==> src/rtl/defines.sv <==
// Shared opcode encoding for the 16/32-bit RISC pipeline.
package defines;

   typedef enum logic [5:0] {
      OP_NOP  = 6'd0,
      OP_ADD  = 6'd1,
      OP_SUB  = 6'd2,
      OP_AND  = 6'd3,
      OP_OR   = 6'd4,
      OP_NOR  = 6'd5,
      OP_XOR  = 6'd6,
      OP_SLA  = 6'd7,
      OP_SLL  = 6'd8,
      OP_SRA  = 6'd9,
      OP_SRL  = 6'd10,
      OP_ADDI = 6'd11,
      OP_SUBI = 6'd12,
      OP_LD   = 6'd13,
      OP_ST   = 6'd14,
      OP_BEZ  = 6'd15,
      OP_BNE  = 6'd16,
      OP_JMP  = 6'd17
   } opcode_t;

endpackage

==> src/rtl/id_decode_stage_if.sv <==
// Fetch, write-back and ID/EX signal bundle of the decode stage.
interface id_decode_stage_if #(
   parameter int DATA_W = 32,
   parameter int PC_W   = 16
);

   logic                     if_valid;
   logic [31:0]              if_instr;
   logic [PC_W-1:0]          if_pc;
   logic                     if_stall;
   logic                     flush;
   logic                     wb_en;
   logic [4:0]               wb_addr;
   logic signed [DATA_W-1:0] wb_data;
   logic                     id_valid;
   logic [5:0]               id_opcode;
   logic [4:0]               id_rd;
   logic signed [DATA_W-1:0] id_a;
   logic signed [DATA_W-1:0] id_b;
   logic signed [DATA_W-1:0] id_imm;
   logic [PC_W-1:0]          id_pc;
   logic                     id_reg_wr;
   logic                     id_mem_rd;
   logic                     id_mem_wr;
   logic                     id_branch;
   logic                     id_use_imm;
   logic                     id_illegal;

   modport master (
      output if_valid, if_instr, if_pc, flush, wb_en, wb_addr, wb_data,
      input  if_stall, id_valid, id_opcode, id_rd, id_a, id_b, id_imm, id_pc,
             id_reg_wr, id_mem_rd, id_mem_wr, id_branch, id_use_imm, id_illegal
   );

   modport slave (
      input  if_valid, if_instr, if_pc, flush, wb_en, wb_addr, wb_data,
      output if_stall, id_valid, id_opcode, id_rd, id_a, id_b, id_imm, id_pc,
             id_reg_wr, id_mem_rd, id_mem_wr, id_branch, id_use_imm, id_illegal
   );

endinterface

==> src/rtl/id_decode_stage.sv <==
// Instruction decode: field split, register read with write-back bypass,
// load-use stall, flush, and the ID/EX pipeline register.
module id_decode_stage
   import defines::*;
#(
   parameter int DATA_W = 32,
   parameter int PC_W   = 16
) (
   input  logic          clk,
   input  logic          rst_n,
   id_decode_stage_if.slave bus
);

   function automatic logic signed [DATA_W-1:0] sext_imm(input logic [15:0] v);
      return {{(DATA_W-16){v[15]}}, v};
   endfunction

   // R0 is hard-wired to zero, so it never takes the bypass either.
   function automatic logic signed [DATA_W-1:0] rd_bypass(
      input logic [4:0]               idx,
      input logic signed [DATA_W-1:0] stored,
      input logic                     we,
      input logic [4:0]               wa,
      input logic signed [DATA_W-1:0] wd
   );
      if (idx == 5'd0) return '0;
      if (we && (wa == idx)) return wd;
      return stored;
   endfunction

   logic signed [DATA_W-1:0] rf [32];

   logic [5:0]  op_raw;
   logic [4:0]  f_rd;
   logic [4:0]  f_rs1;
   logic [4:0]  f_rs2;
   logic [15:0] f_imm;

   opcode_t                  dec_op;
   logic                     dec_illegal;
   logic                     dec_fields;
   logic                     use_a;
   logic                     use_b;
   logic [4:0]               src_b;
   logic                     dec_reg_wr;
   logic                     dec_mem_rd;
   logic                     dec_mem_wr;
   logic                     dec_branch;
   logic                     dec_use_imm;
   logic signed [DATA_W-1:0] dec_a;
   logic signed [DATA_W-1:0] dec_b;
   logic signed [DATA_W-1:0] dec_imm;
   logic [4:0]               dec_rd;
   logic                     hazard;
   logic                     load_new;

   logic                     vld_p1;
   opcode_t                  op_p1;
   logic [4:0]               rd_p1;
   logic signed [DATA_W-1:0] a_p1;
   logic signed [DATA_W-1:0] b_p1;
   logic signed [DATA_W-1:0] imm_p1;
   logic [PC_W-1:0]          pc_p1;
   logic                     reg_wr_p1;
   logic                     mem_rd_p1;
   logic                     mem_wr_p1;
   logic                     branch_p1;
   logic                     use_imm_p1;
   logic                     illegal_p1;

   assign op_raw = bus.if_instr[31:26];
   assign f_rd   = bus.if_instr[25:21];
   assign f_rs1  = bus.if_instr[20:16];
   assign f_rs2  = bus.if_instr[15:11];
   assign f_imm  = bus.if_instr[15:0];

   always_comb begin
      dec_op      = OP_NOP;
      dec_illegal = 1'b0;
      dec_fields  = 1'b1;
      use_a       = 1'b0;
      use_b       = 1'b0;
      src_b       = f_rs2;
      dec_reg_wr  = 1'b0;
      dec_mem_rd  = 1'b0;
      dec_mem_wr  = 1'b0;
      dec_branch  = 1'b0;
      dec_use_imm = 1'b0;
      case (op_raw)
         OP_NOP: dec_fields = 1'b0;
         OP_ADD, OP_SUB, OP_AND, OP_OR, OP_NOR,
         OP_XOR, OP_SLA, OP_SLL, OP_SRA, OP_SRL: begin
            use_a      = 1'b1;
            use_b      = 1'b1;
            dec_reg_wr = 1'b1;
         end
         OP_ADDI, OP_SUBI: begin
            use_a       = 1'b1;
            dec_use_imm = 1'b1;
            dec_reg_wr  = 1'b1;
         end
         OP_LD: begin
            use_a       = 1'b1;
            dec_use_imm = 1'b1;
            dec_mem_rd  = 1'b1;
            dec_reg_wr  = 1'b1;
         end
         // Stores and BNE take their second source from the rd field.
         OP_ST: begin
            use_a       = 1'b1;
            use_b       = 1'b1;
            src_b       = f_rd;
            dec_use_imm = 1'b1;
            dec_mem_wr  = 1'b1;
         end
         OP_BEZ: begin
            use_a      = 1'b1;
            dec_branch = 1'b1;
         end
         OP_BNE: begin
            use_a      = 1'b1;
            use_b      = 1'b1;
            src_b      = f_rd;
            dec_branch = 1'b1;
         end
         OP_JMP: dec_branch = 1'b1;
         default: begin
            dec_illegal = 1'b1;
            dec_fields  = 1'b0;
         end
      endcase
      if (!dec_illegal) dec_op = opcode_t'(op_raw);
   end

   assign dec_a   = use_a ? rd_bypass(f_rs1, rf[f_rs1], bus.wb_en, bus.wb_addr, bus.wb_data) : '0;
   assign dec_b   = use_b ? rd_bypass(src_b, rf[src_b], bus.wb_en, bus.wb_addr, bus.wb_data) : '0;
   assign dec_imm = dec_fields ? sext_imm(f_imm) : '0;
   assign dec_rd  = dec_fields ? f_rd : 5'd0;

   // A load in ID/EX whose result is needed now cannot be bypassed yet.
   assign hazard = bus.if_valid && vld_p1 && mem_rd_p1 && (rd_p1 != 5'd0) &&
                   ((use_a && (f_rs1 == rd_p1)) || (use_b && (src_b == rd_p1)));

   assign bus.if_stall = hazard && !bus.flush;
   assign load_new     = bus.if_valid && !bus.flush && !hazard;

   always_ff @(posedge clk or negedge rst_n) begin
      if (!rst_n) begin
         for (int i = 0; i < 32; i++) rf[i] <= '0;
      end else if (bus.wb_en && (bus.wb_addr != 5'd0)) begin
         rf[bus.wb_addr] <= bus.wb_data;
      end
   end

   // ---- ID/EX boundary (p1) ----
   always_ff @(posedge clk or negedge rst_n) begin
      if (!rst_n) begin
         vld_p1     <= 1'b0;
         op_p1      <= OP_NOP;
         rd_p1      <= '0;
         a_p1       <= '0;
         b_p1       <= '0;
         imm_p1     <= '0;
         pc_p1      <= '0;
         reg_wr_p1  <= 1'b0;
         mem_rd_p1  <= 1'b0;
         mem_wr_p1  <= 1'b0;
         branch_p1  <= 1'b0;
         use_imm_p1 <= 1'b0;
         illegal_p1 <= 1'b0;
      end else if (load_new) begin
         vld_p1     <= 1'b1;
         op_p1      <= dec_op;
         rd_p1      <= dec_rd;
         a_p1       <= dec_a;
         b_p1       <= dec_b;
         imm_p1     <= dec_imm;
         pc_p1      <= bus.if_pc;
         reg_wr_p1  <= dec_reg_wr;
         mem_rd_p1  <= dec_mem_rd;
         mem_wr_p1  <= dec_mem_wr;
         branch_p1  <= dec_branch;
         use_imm_p1 <= dec_use_imm;
         illegal_p1 <= dec_illegal;
      end else begin
         vld_p1     <= 1'b0;
         op_p1      <= OP_NOP;
         rd_p1      <= '0;
         a_p1       <= '0;
         b_p1       <= '0;
         imm_p1     <= '0;
         pc_p1      <= '0;
         reg_wr_p1  <= 1'b0;
         mem_rd_p1  <= 1'b0;
         mem_wr_p1  <= 1'b0;
         branch_p1  <= 1'b0;
         use_imm_p1 <= 1'b0;
         illegal_p1 <= 1'b0;
      end
   end

   assign bus.id_valid   = vld_p1;
   assign bus.id_opcode  = op_p1;
   assign bus.id_rd      = rd_p1;
   assign bus.id_a       = a_p1;
   assign bus.id_b       = b_p1;
   assign bus.id_imm     = imm_p1;
   assign bus.id_pc      = pc_p1;
   assign bus.id_reg_wr  = reg_wr_p1;
   assign bus.id_mem_rd  = mem_rd_p1;
   assign bus.id_mem_wr  = mem_wr_p1;
   assign bus.id_branch  = branch_p1;
   assign bus.id_use_imm = use_imm_p1;
   assign bus.id_illegal = illegal_p1;

endmodule

==> src/flat_wrapper.sv <==
// flat-port wrapper written by rule: the top's interface ports become plain ports
module id_decode_stage_flat import defines::*;
#(
   parameter int DATA_W = 32,
   parameter int PC_W   = 16
)
  (clk, rst_n, bus_if_valid, bus_if_instr, bus_if_pc, bus_flush, bus_wb_en, bus_wb_addr, bus_wb_data, bus_if_stall, bus_id_valid, bus_id_opcode, bus_id_rd, bus_id_a, bus_id_b, bus_id_imm, bus_id_pc, bus_id_reg_wr, bus_id_mem_rd, bus_id_mem_wr, bus_id_branch, bus_id_use_imm, bus_id_illegal);
  id_decode_stage_if #(.DATA_W(DATA_W), .PC_W(PC_W)) bus_i ();
  input  logic clk;
  input  logic rst_n;
  input wire logic [$bits(bus_i.if_valid)-1:0] bus_if_valid;
  input wire logic [$bits(bus_i.if_instr)-1:0] bus_if_instr;
  input wire logic [$bits(bus_i.if_pc)-1:0] bus_if_pc;
  input wire logic [$bits(bus_i.flush)-1:0] bus_flush;
  input wire logic [$bits(bus_i.wb_en)-1:0] bus_wb_en;
  input wire logic [$bits(bus_i.wb_addr)-1:0] bus_wb_addr;
  input wire logic [$bits(bus_i.wb_data)-1:0] bus_wb_data;
  output wire logic [$bits(bus_i.if_stall)-1:0] bus_if_stall;
  output wire logic [$bits(bus_i.id_valid)-1:0] bus_id_valid;
  output wire logic [$bits(bus_i.id_opcode)-1:0] bus_id_opcode;
  output wire logic [$bits(bus_i.id_rd)-1:0] bus_id_rd;
  output wire logic [$bits(bus_i.id_a)-1:0] bus_id_a;
  output wire logic [$bits(bus_i.id_b)-1:0] bus_id_b;
  output wire logic [$bits(bus_i.id_imm)-1:0] bus_id_imm;
  output wire logic [$bits(bus_i.id_pc)-1:0] bus_id_pc;
  output wire logic [$bits(bus_i.id_reg_wr)-1:0] bus_id_reg_wr;
  output wire logic [$bits(bus_i.id_mem_rd)-1:0] bus_id_mem_rd;
  output wire logic [$bits(bus_i.id_mem_wr)-1:0] bus_id_mem_wr;
  output wire logic [$bits(bus_i.id_branch)-1:0] bus_id_branch;
  output wire logic [$bits(bus_i.id_use_imm)-1:0] bus_id_use_imm;
  output wire logic [$bits(bus_i.id_illegal)-1:0] bus_id_illegal;
  assign bus_i.if_valid = bus_if_valid;
  assign bus_i.if_instr = bus_if_instr;
  assign bus_i.if_pc = bus_if_pc;
  assign bus_i.flush = bus_flush;
  assign bus_i.wb_en = bus_wb_en;
  assign bus_i.wb_addr = bus_wb_addr;
  assign bus_i.wb_data = bus_wb_data;
  assign bus_if_stall = bus_i.if_stall;
  assign bus_id_valid = bus_i.id_valid;
  assign bus_id_opcode = bus_i.id_opcode;
  assign bus_id_rd = bus_i.id_rd;
  assign bus_id_a = bus_i.id_a;
  assign bus_id_b = bus_i.id_b;
  assign bus_id_imm = bus_i.id_imm;
  assign bus_id_pc = bus_i.id_pc;
  assign bus_id_reg_wr = bus_i.id_reg_wr;
  assign bus_id_mem_rd = bus_i.id_mem_rd;
  assign bus_id_mem_wr = bus_i.id_mem_wr;
  assign bus_id_branch = bus_i.id_branch;
  assign bus_id_use_imm = bus_i.id_use_imm;
  assign bus_id_illegal = bus_i.id_illegal;
  id_decode_stage #(.DATA_W(DATA_W), .PC_W(PC_W)) u_core (.clk(clk), .rst_n(rst_n), .bus(bus_i));
endmodule
==> config.mk <==
export PLATFORM = asap7
export DESIGN_NAME = id_decode_stage_flat
export DESIGN_NICKNAME = d
export VERILOG_FILES = /design/src/rtl/defines.sv /design/src/rtl/id_decode_stage_if.sv /design/src/rtl/id_decode_stage.sv /design/src/flat_wrapper.sv
export SDC_FILE = /design/constraint.sdc
export NUM_CORES = 2
export LEC_CHECK = 0
export BUFFER_PORTS_ARGS = -buffer_cell BUFx4_ASAP7_75t_R
export CORE_MARGIN = 1
export CORE_UTILIZATION = 55
export CORNER = TC
export DETAILED_ROUTE_END_ITERATION = 16
export GPL_ROUTABILITY_DRIVEN = 0
export PLACE_DENSITY = 0.74
export SETUP_SLACK_MARGIN = 40.0
export SYNTH_ARGS = -nofsm -noshare
export SYNTH_HDL_FRONTEND = slang
export SYNTH_SLANG_ARGS = --single-unit
==> constraint.sdc <==
# times in ps, capacitances in fF
create_clock -name clk -period 542 [get_ports clk]
set_input_delay 0 -clock clk [delete_from_list [all_inputs] [get_ports clk]]
set_output_delay 0 -clock clk [all_outputs]
set_load 5 [all_outputs]
# [Word-level counts from Yosys, hierarchy flattened]
# Index checks and enable logic that the tools add are counted.
[totals] wordCells=153 ff_bits=1154
[op_classes] muxes=51 n_reduce_logical=29 eq_ne=21 bitwise_logic=3 n_lt_le_gt_ge=4
[op_table] op="bitwise mux 1024 bit" n=1
[op_table] op="two-way mux 32 bit" n=19
[op_table] op="binary-select mux 32 bit (select 5 bit)" n=2
[op_table] op="demux 32 bit (select 5 bit)" n=1
[op_table] op="== test 6 x 4 -> 1 bit (second input constant)" n=8
[op_table] op="== test 6 x 3 -> 1 bit (second input constant)" n=4
[op_table] op="two-way mux 1 bit" n=22
[op_table] op="== test 5 bit" n=4
[op_table] op=">= comparator 6 bit (second input constant)" n=3
[op_table] op="NOT 5 -> 6 bit" n=3
[op_table] op="OR reduction 18 bit" n=1
[op_table] op="OR reduction 17 bit" n=1
[op_table] op="two-way mux 16 bit" n=1
[op_table] op="OR reduction 16 bit" n=1
[op_table] op="two-way mux 5 bit" n=3
[op_table] op="logical AND 1 bit" n=13
[op_table] op="OR reduction 13 bit" n=1
[op_table] op="== test 6 x 2 -> 1 bit (second input constant)" n=2
[op_table] op="== test 6 x 5 -> 1 bit (second input constant)" n=2
[op_table] op="two-way mux 6 bit" n=2
[op_table] op="OR reduction 12 bit" n=1
[op_table] op="logical NOT 5 bit" n=2
[op_table] op="nonzero test 5 bit" n=2
[op_table] op="== test 6 x 1 -> 1 bit (second input constant)" n=1
[op_table] op="other kinds (7)" n=8

# [Longest topological paths before layout]
[depth] ltp_word=11 mapped_depth=15

# [Worst setup path after synthesis]
# OpenSTA, ideal clock, no wires.
[synth_timing] kind="input to register" start="input port bus_if_instr[30]" end="register u_core.b_p1[12] (netlist: u_core.bus.id_b[12])" setup_slack_ps=179.7 stages=14 n_path_buf=5 setup_ps=28.2 arrival_ps=334.0 cell_sequence="BUFx4f -> INVx3 -> AND3x1 -> BUFx6f -> OA211x2 -> BUFx3 -> AOI21x1 -> BUFx3 -> AND2x4 -> BUFx6f -> AOI21x1 -> AO32x1 -> AO31x2 -> OAI22x1"
[synth_between] elab_chain_len=11
[synth_rtl] item="start: declaration" line="flat_wrapper.sv:12" rtl="input wire logic [$bits(bus_i.if_instr)-1:0] bus_if_instr;"
[synth_rtl] item="== test 6 x 5 -> 1 bit / == test 6 x 4 -> 1 bit (equally long branches)" line="id_decode_stage.sv:89" rtl="case (op_raw)"
[synth_rtl] item="OR reduction 2 bit (no line)"
[synth_rtl] item="two-way mux 5 bit" line="id_decode_stage.sv:89"
[synth_rtl] item="NOT 5 -> 6 bit (not written as such) / == test 5 bit (equally long branches)" line="id_decode_stage.sv:136, id_decode_stage.sv:27"
[synth_rtl] item="binary-select mux 32 bit (select 5 bit) / logical AND 1 bit (equally long branches)" line="id_decode_stage.sv:136, id_decode_stage.sv:27"
[synth_rtl] item="two-way mux 32 bit (not written as such) / two-way mux 1 bit (equally long branches) (2 in a row)" line="id_decode_stage.sv:136, id_decode_stage.sv:27"
[synth_rtl] item="two-way mux 32 bit" line="id_decode_stage.sv:28" rtl="return stored;"
[synth_rtl] item="two-way mux 32 bit" line="id_decode_stage.sv:27" rtl="if (we && (wa == idx)) return wd;"
[synth_rtl] item="two-way mux 32 bit" line="id_decode_stage.sv:136" rtl="assign dec_b = use_b ? rd_bypass(src_b, rf[src_b], bus.wb_en, bus.wb_addr, bus.wb_data) : '0;"
[synth_rtl] item="two-way mux 32 bit *" line="id_decode_stage.sv:171" rtl="end else if (load_new) begin"
[synth_rtl] item="end signal: assignment" line="id_decode_stage.sv:162" rtl="b_p1 <= '0;"
[synth_rtl] item="end signal: assignment" line="id_decode_stage.sv:176" rtl="b_p1 <= dec_b;"
[synth_rtl] item="end signal: assignment" line="id_decode_stage.sv:190" rtl="b_p1 <= '0;"
[synth_rtl] item="end: declaration" line="id_decode_stage.sv:61" rtl="logic signed [DATA_W-1:0] b_p1;"
# Every way passes the cells marked *; elsewhere a longest branch is shown, timed or not. The select of a mux whose other input is x is not followed.
# A chain may end at the register's enable or synchronous reset.

# [Worst setup path after layout]
[layout_timing] start="input port bus_if_instr[29]" end="register u_core.b_p1[18] (netlist: u_core.bus.id_b[18])"
# Same word-level chain as after synthesis.

==> summary.md <==
| Metric | Value |
|---|---|
| Status | complete, but fails checks |
| Failing checks | max-slew violations |
| Util after Layout | 0.6139 |
| Critical path required time | 640 ps |
| Die area | 0.001984 mm2 |
| Synth top area share | 0.4208 |
| DR vias | 82230 |
| Die Y | around 45 um |
| TritonRoute pass-1 iters | 4 |
| Peak VDD IR | 3.930 mV |
| Hold WC Path Type | in -> reg |
| Port bufs | 219 |
| Worst Path Max Fanout | 28 |
| Internal reg-to-reg setup slack | 91 ps |
| Drt drc | 0 |
| Clock Latency Late Sink | 122 ps |
| Max clock buf depth | 3 |
| Highest-count cells in the layout ignoring fill and taps | 1471 x AO21x1, 1105 x DFFASRHQNx1, 1105 x TIEHIx1, 983 x NOR2x1, 597 x AND2x2 |
| Final ANT Viol Nets | 0 |
| Area growth syn-to-layout | 11.10% |
| Most common cell after layout, fill and taps aside | AO21x1 |
| Worst Setup End Kind | flop |
| DR iter-0 viols | 2864 |
| Cell Area, Synth | around 1000 um2 |
| Share of synthesized registers carrying an async set or reset | 1.000 |
| CTS clock-pin slew for the worst setup and hold paths | 20 ps |
| CTS root buf | BUFx8 |
| Crit start category | primary input |
| Worst-case hold slack | 7.933 ps |
| CTS HTree Levels | 2 |
| Share of layout cells above drive strength 1 | 0.2801 |
| RSZ-0062 raised after global routing | false |
| Critical path type | in -> reg |
| Leak pwr | ~750 nW |
| Worst reg2reg path startpoint | u_core.bus.id_rd[1]$_DFF_PN0_ |
| Max Slew Vio Count | 35 |
| Die width | roughly 45 um |
| Max Cap Violations | 0 |
| Largest net degree at the start of global routing | around 120 |
| Yosys reg bits | 1105 |
| Diodes inserted | 0 |
| Avg Cell Area, Syn | 0.1326 um2 |
| Starting Density | 0.5525 |
| Number of global-route vias before repair | 69130 |
| Final-stage net count | 8892 |
| Setup violations, final | 0 |
| Core Box Area | 0.001801 mm2 |
| Routed vias/inst | around 9 |
| I/O Pins | about 220 |
| Setup TNS | 0 ps |
| First-pass GRT wire length | 45.73 mm |
| Most used DFF post-synth | DFFASRHQNx1 |
| Fin crit share | 0.9250 |
| Worst path arrival time | approximately 600 ps |
| Sequential area share after synthesis | 0.4208 |
| Crit path from | bus_if_instr[29] |
| Tot GR Track Use | 0.1894 |
| Fmax | roughly 2000 MHz |
| Post-synth cell types | 48 |
| Synth top area cells | DFFASRHQNx1 42%, AO21x1 13%, NOR2x1 8.6% |
| Min Tclk post-route | 501.3 ps |
| Fillers | 9325 |
| Cell Pwr Density | 6928 mW/mm2 |
| Routed Wire Length | 32.53 mm |
| Worst setup endpoint | u_core.bus.id_b[18]$_DFF_PN0_ |
| Final hold vios | 0 |
| Rows | 157 |
| Post-DP HPWL | 18.96 mm |
| Clock Skews | 14.15 ps |
| Worst slew pin tran | between 300 and 400 ps |
| Clock Sinks | 1105 |
| Yosys synthesis warning count | 1 |
| Cells on worst reg2reg path | 10 |
| DR WL/cell | 3.520 um |
| Relative slew slack | -0.05488 |
| Crit Reg-Reg Endpoint | u_core.bus.id_imm[10]$_DFF_PN0_ |
| Cell type with the largest total area after synthesis | DFFASRHQNx1 |
| Synth Instances | 7508 |
| GR Overflow Total | 0 |
| CTS tree | done |
| CTS Buf Count | slightly above 60 |
==> repair_timing <==
action	4_1_cts	5_1_grt
hold buffers	469	0
endpoints found under the hold margin	2088	0
setup buffers	0	2
setup endpoints to repair	0	24
==> worst min-delay path by stage <==
| stage | to | cells past startpoint | slack (ps) | startpoint |
|---|---|---|---|---|
| after floorplan | u_core.bus.id_a[0]$_DFF_PN0_ | 0 | -21 | rst_n |
| after global placement | u_core.rf[124]$_DFFE_PN0P_ | 1 | 12 | rst_n |
| after detailed placement | u_core.rf[124]$_DFFE_PN0P_ | 1 | 10 | rst_n |
| after CTS | u_core.bus.id_imm[0]$_DFF_PN0_ | 8 | 0.01 | bus_if_instr[0] |
| after global routing | u_core.rf[750]$_DFFE_PN0P_ | 5 | 4 | bus_wb_data[14] |
| final | u_core.rf[750]$_DFFE_PN0P_ | 5 | 8 | bus_wb_data[14] |
==> area by class of cell <==
| type | count | area [um2] | area share |
|---|---|---|---|
| Clock inverter | 17 | 1.473 | 0.001332 |
| Tap cell | 393 | 11.46 | 0.01036 |
| Timing Repair Buffer | 912 | 83.51 | 0.07552 |
| Tie cell | 1106 | 48.38 | 0.04374 |
| Sequential cell | 1105 | 418.9 | 0.3788 |
| Inverter | 486 | 21.45 | 0.01939 |
| Clock buffer | 93 | 24.23 | 0.02191 |
| Multi-Input combinational cell | 5130 | 496.5 | 0.4490 |
==> cells in the mapped netlist, types with 26 or more instances <==
cell type,instances
AO21x1,1473
DFFASRHQNx1,1105
NOR2x1,983
BUFx2,727
AND2x2,597
OA211x2,520
INVx1,485
NAND2x1,425
OR3x1,213
OA21x2,204
AO221x1,179
AND3x1,96
AOI21x1,60
AO32x1,59
BUFx3,44
OAI21x1,40
OR4x1,38
OAI22x1,37
OR2x2,36
AND4x1,26
==> power breakdown <==
group / internal (mW) / switching (mW) / leakage (nW)
sequential: 2.83 / 0.561 / 199
combinational: 1.37 / 1.06 / 507
clock: 0.949 / 0.892 / 39.1
total: 5.15 / 2.51 / 745
==> per-stage QoR <==
stage	cells	cell area, um2	setup WS, ps	total power, mW
3_5_place_dp	8661	1046	48.61	5.735
4_1_cts	9240	1106	48.35	7.594
3_3_place_gp	8661	1046	56.39	5.698
5_1_grt	9242	1106	49.42	7.835
2_1_floorplan	8612	1044	179.7	5.379
6_report	9242	1106	40.66	7.662
==> metal layers <==
metal  part of all wire  global-route usage  wire, um  vias up
M5                0.032             0.03776      1044       40
M4                 0.22             0.08487      7135      812
M2                 0.28              0.4363      9056    44740
M3                 0.47              0.3757     15250     9528
M1                    -                   -         -    27110
M6              0.00080                   0        26        6
M7              0.00068           0.0009415        22        -
==> state kept, by name (all words and copies together) (netlist names), 5 cells and up <==
signal                flops
u_core.bus.id_a          32
u_core.bus.id_imm        16
u_core.bus.id_b          32
u_core.bus.id_opcode      5
u_core.bus.id_rd          5
u_core.bus.id_pc         16
u_core.rf               992
==> logic make-up after synthesis <==
| family | after synthesis | share of synthesized area |
|---|---|---|
| simple gates | 2426 | 0.2147 |
| compound gates | 2685 | 0.2809 |
| xor+xnor | 19 | 0.003076 |
| buf+inv | 1271 | 0.08039 |
| other cells | 2 | 0.00008789 |
| flops | 1105 | 0.4208 |
==> worst max-delay path, stage by stage <==
cell and delay [ps]:
BUFx2 16, BUFx2 18, BUFx2 18, BUFx4 28
BUFx2 21, BUFx2 24, OR3x2 45, NOR2x1 47
OA21x2 54, OAI21x1 32, BUFx6f 38, BUFx6f 40
BUFx3 38, AO221x1 34, AND4x1 21, AO22x1 28
AO31x2 22, OAI22x1 13, BUFx2 24
Note: power is estimated with default switching activity, not from simulation.
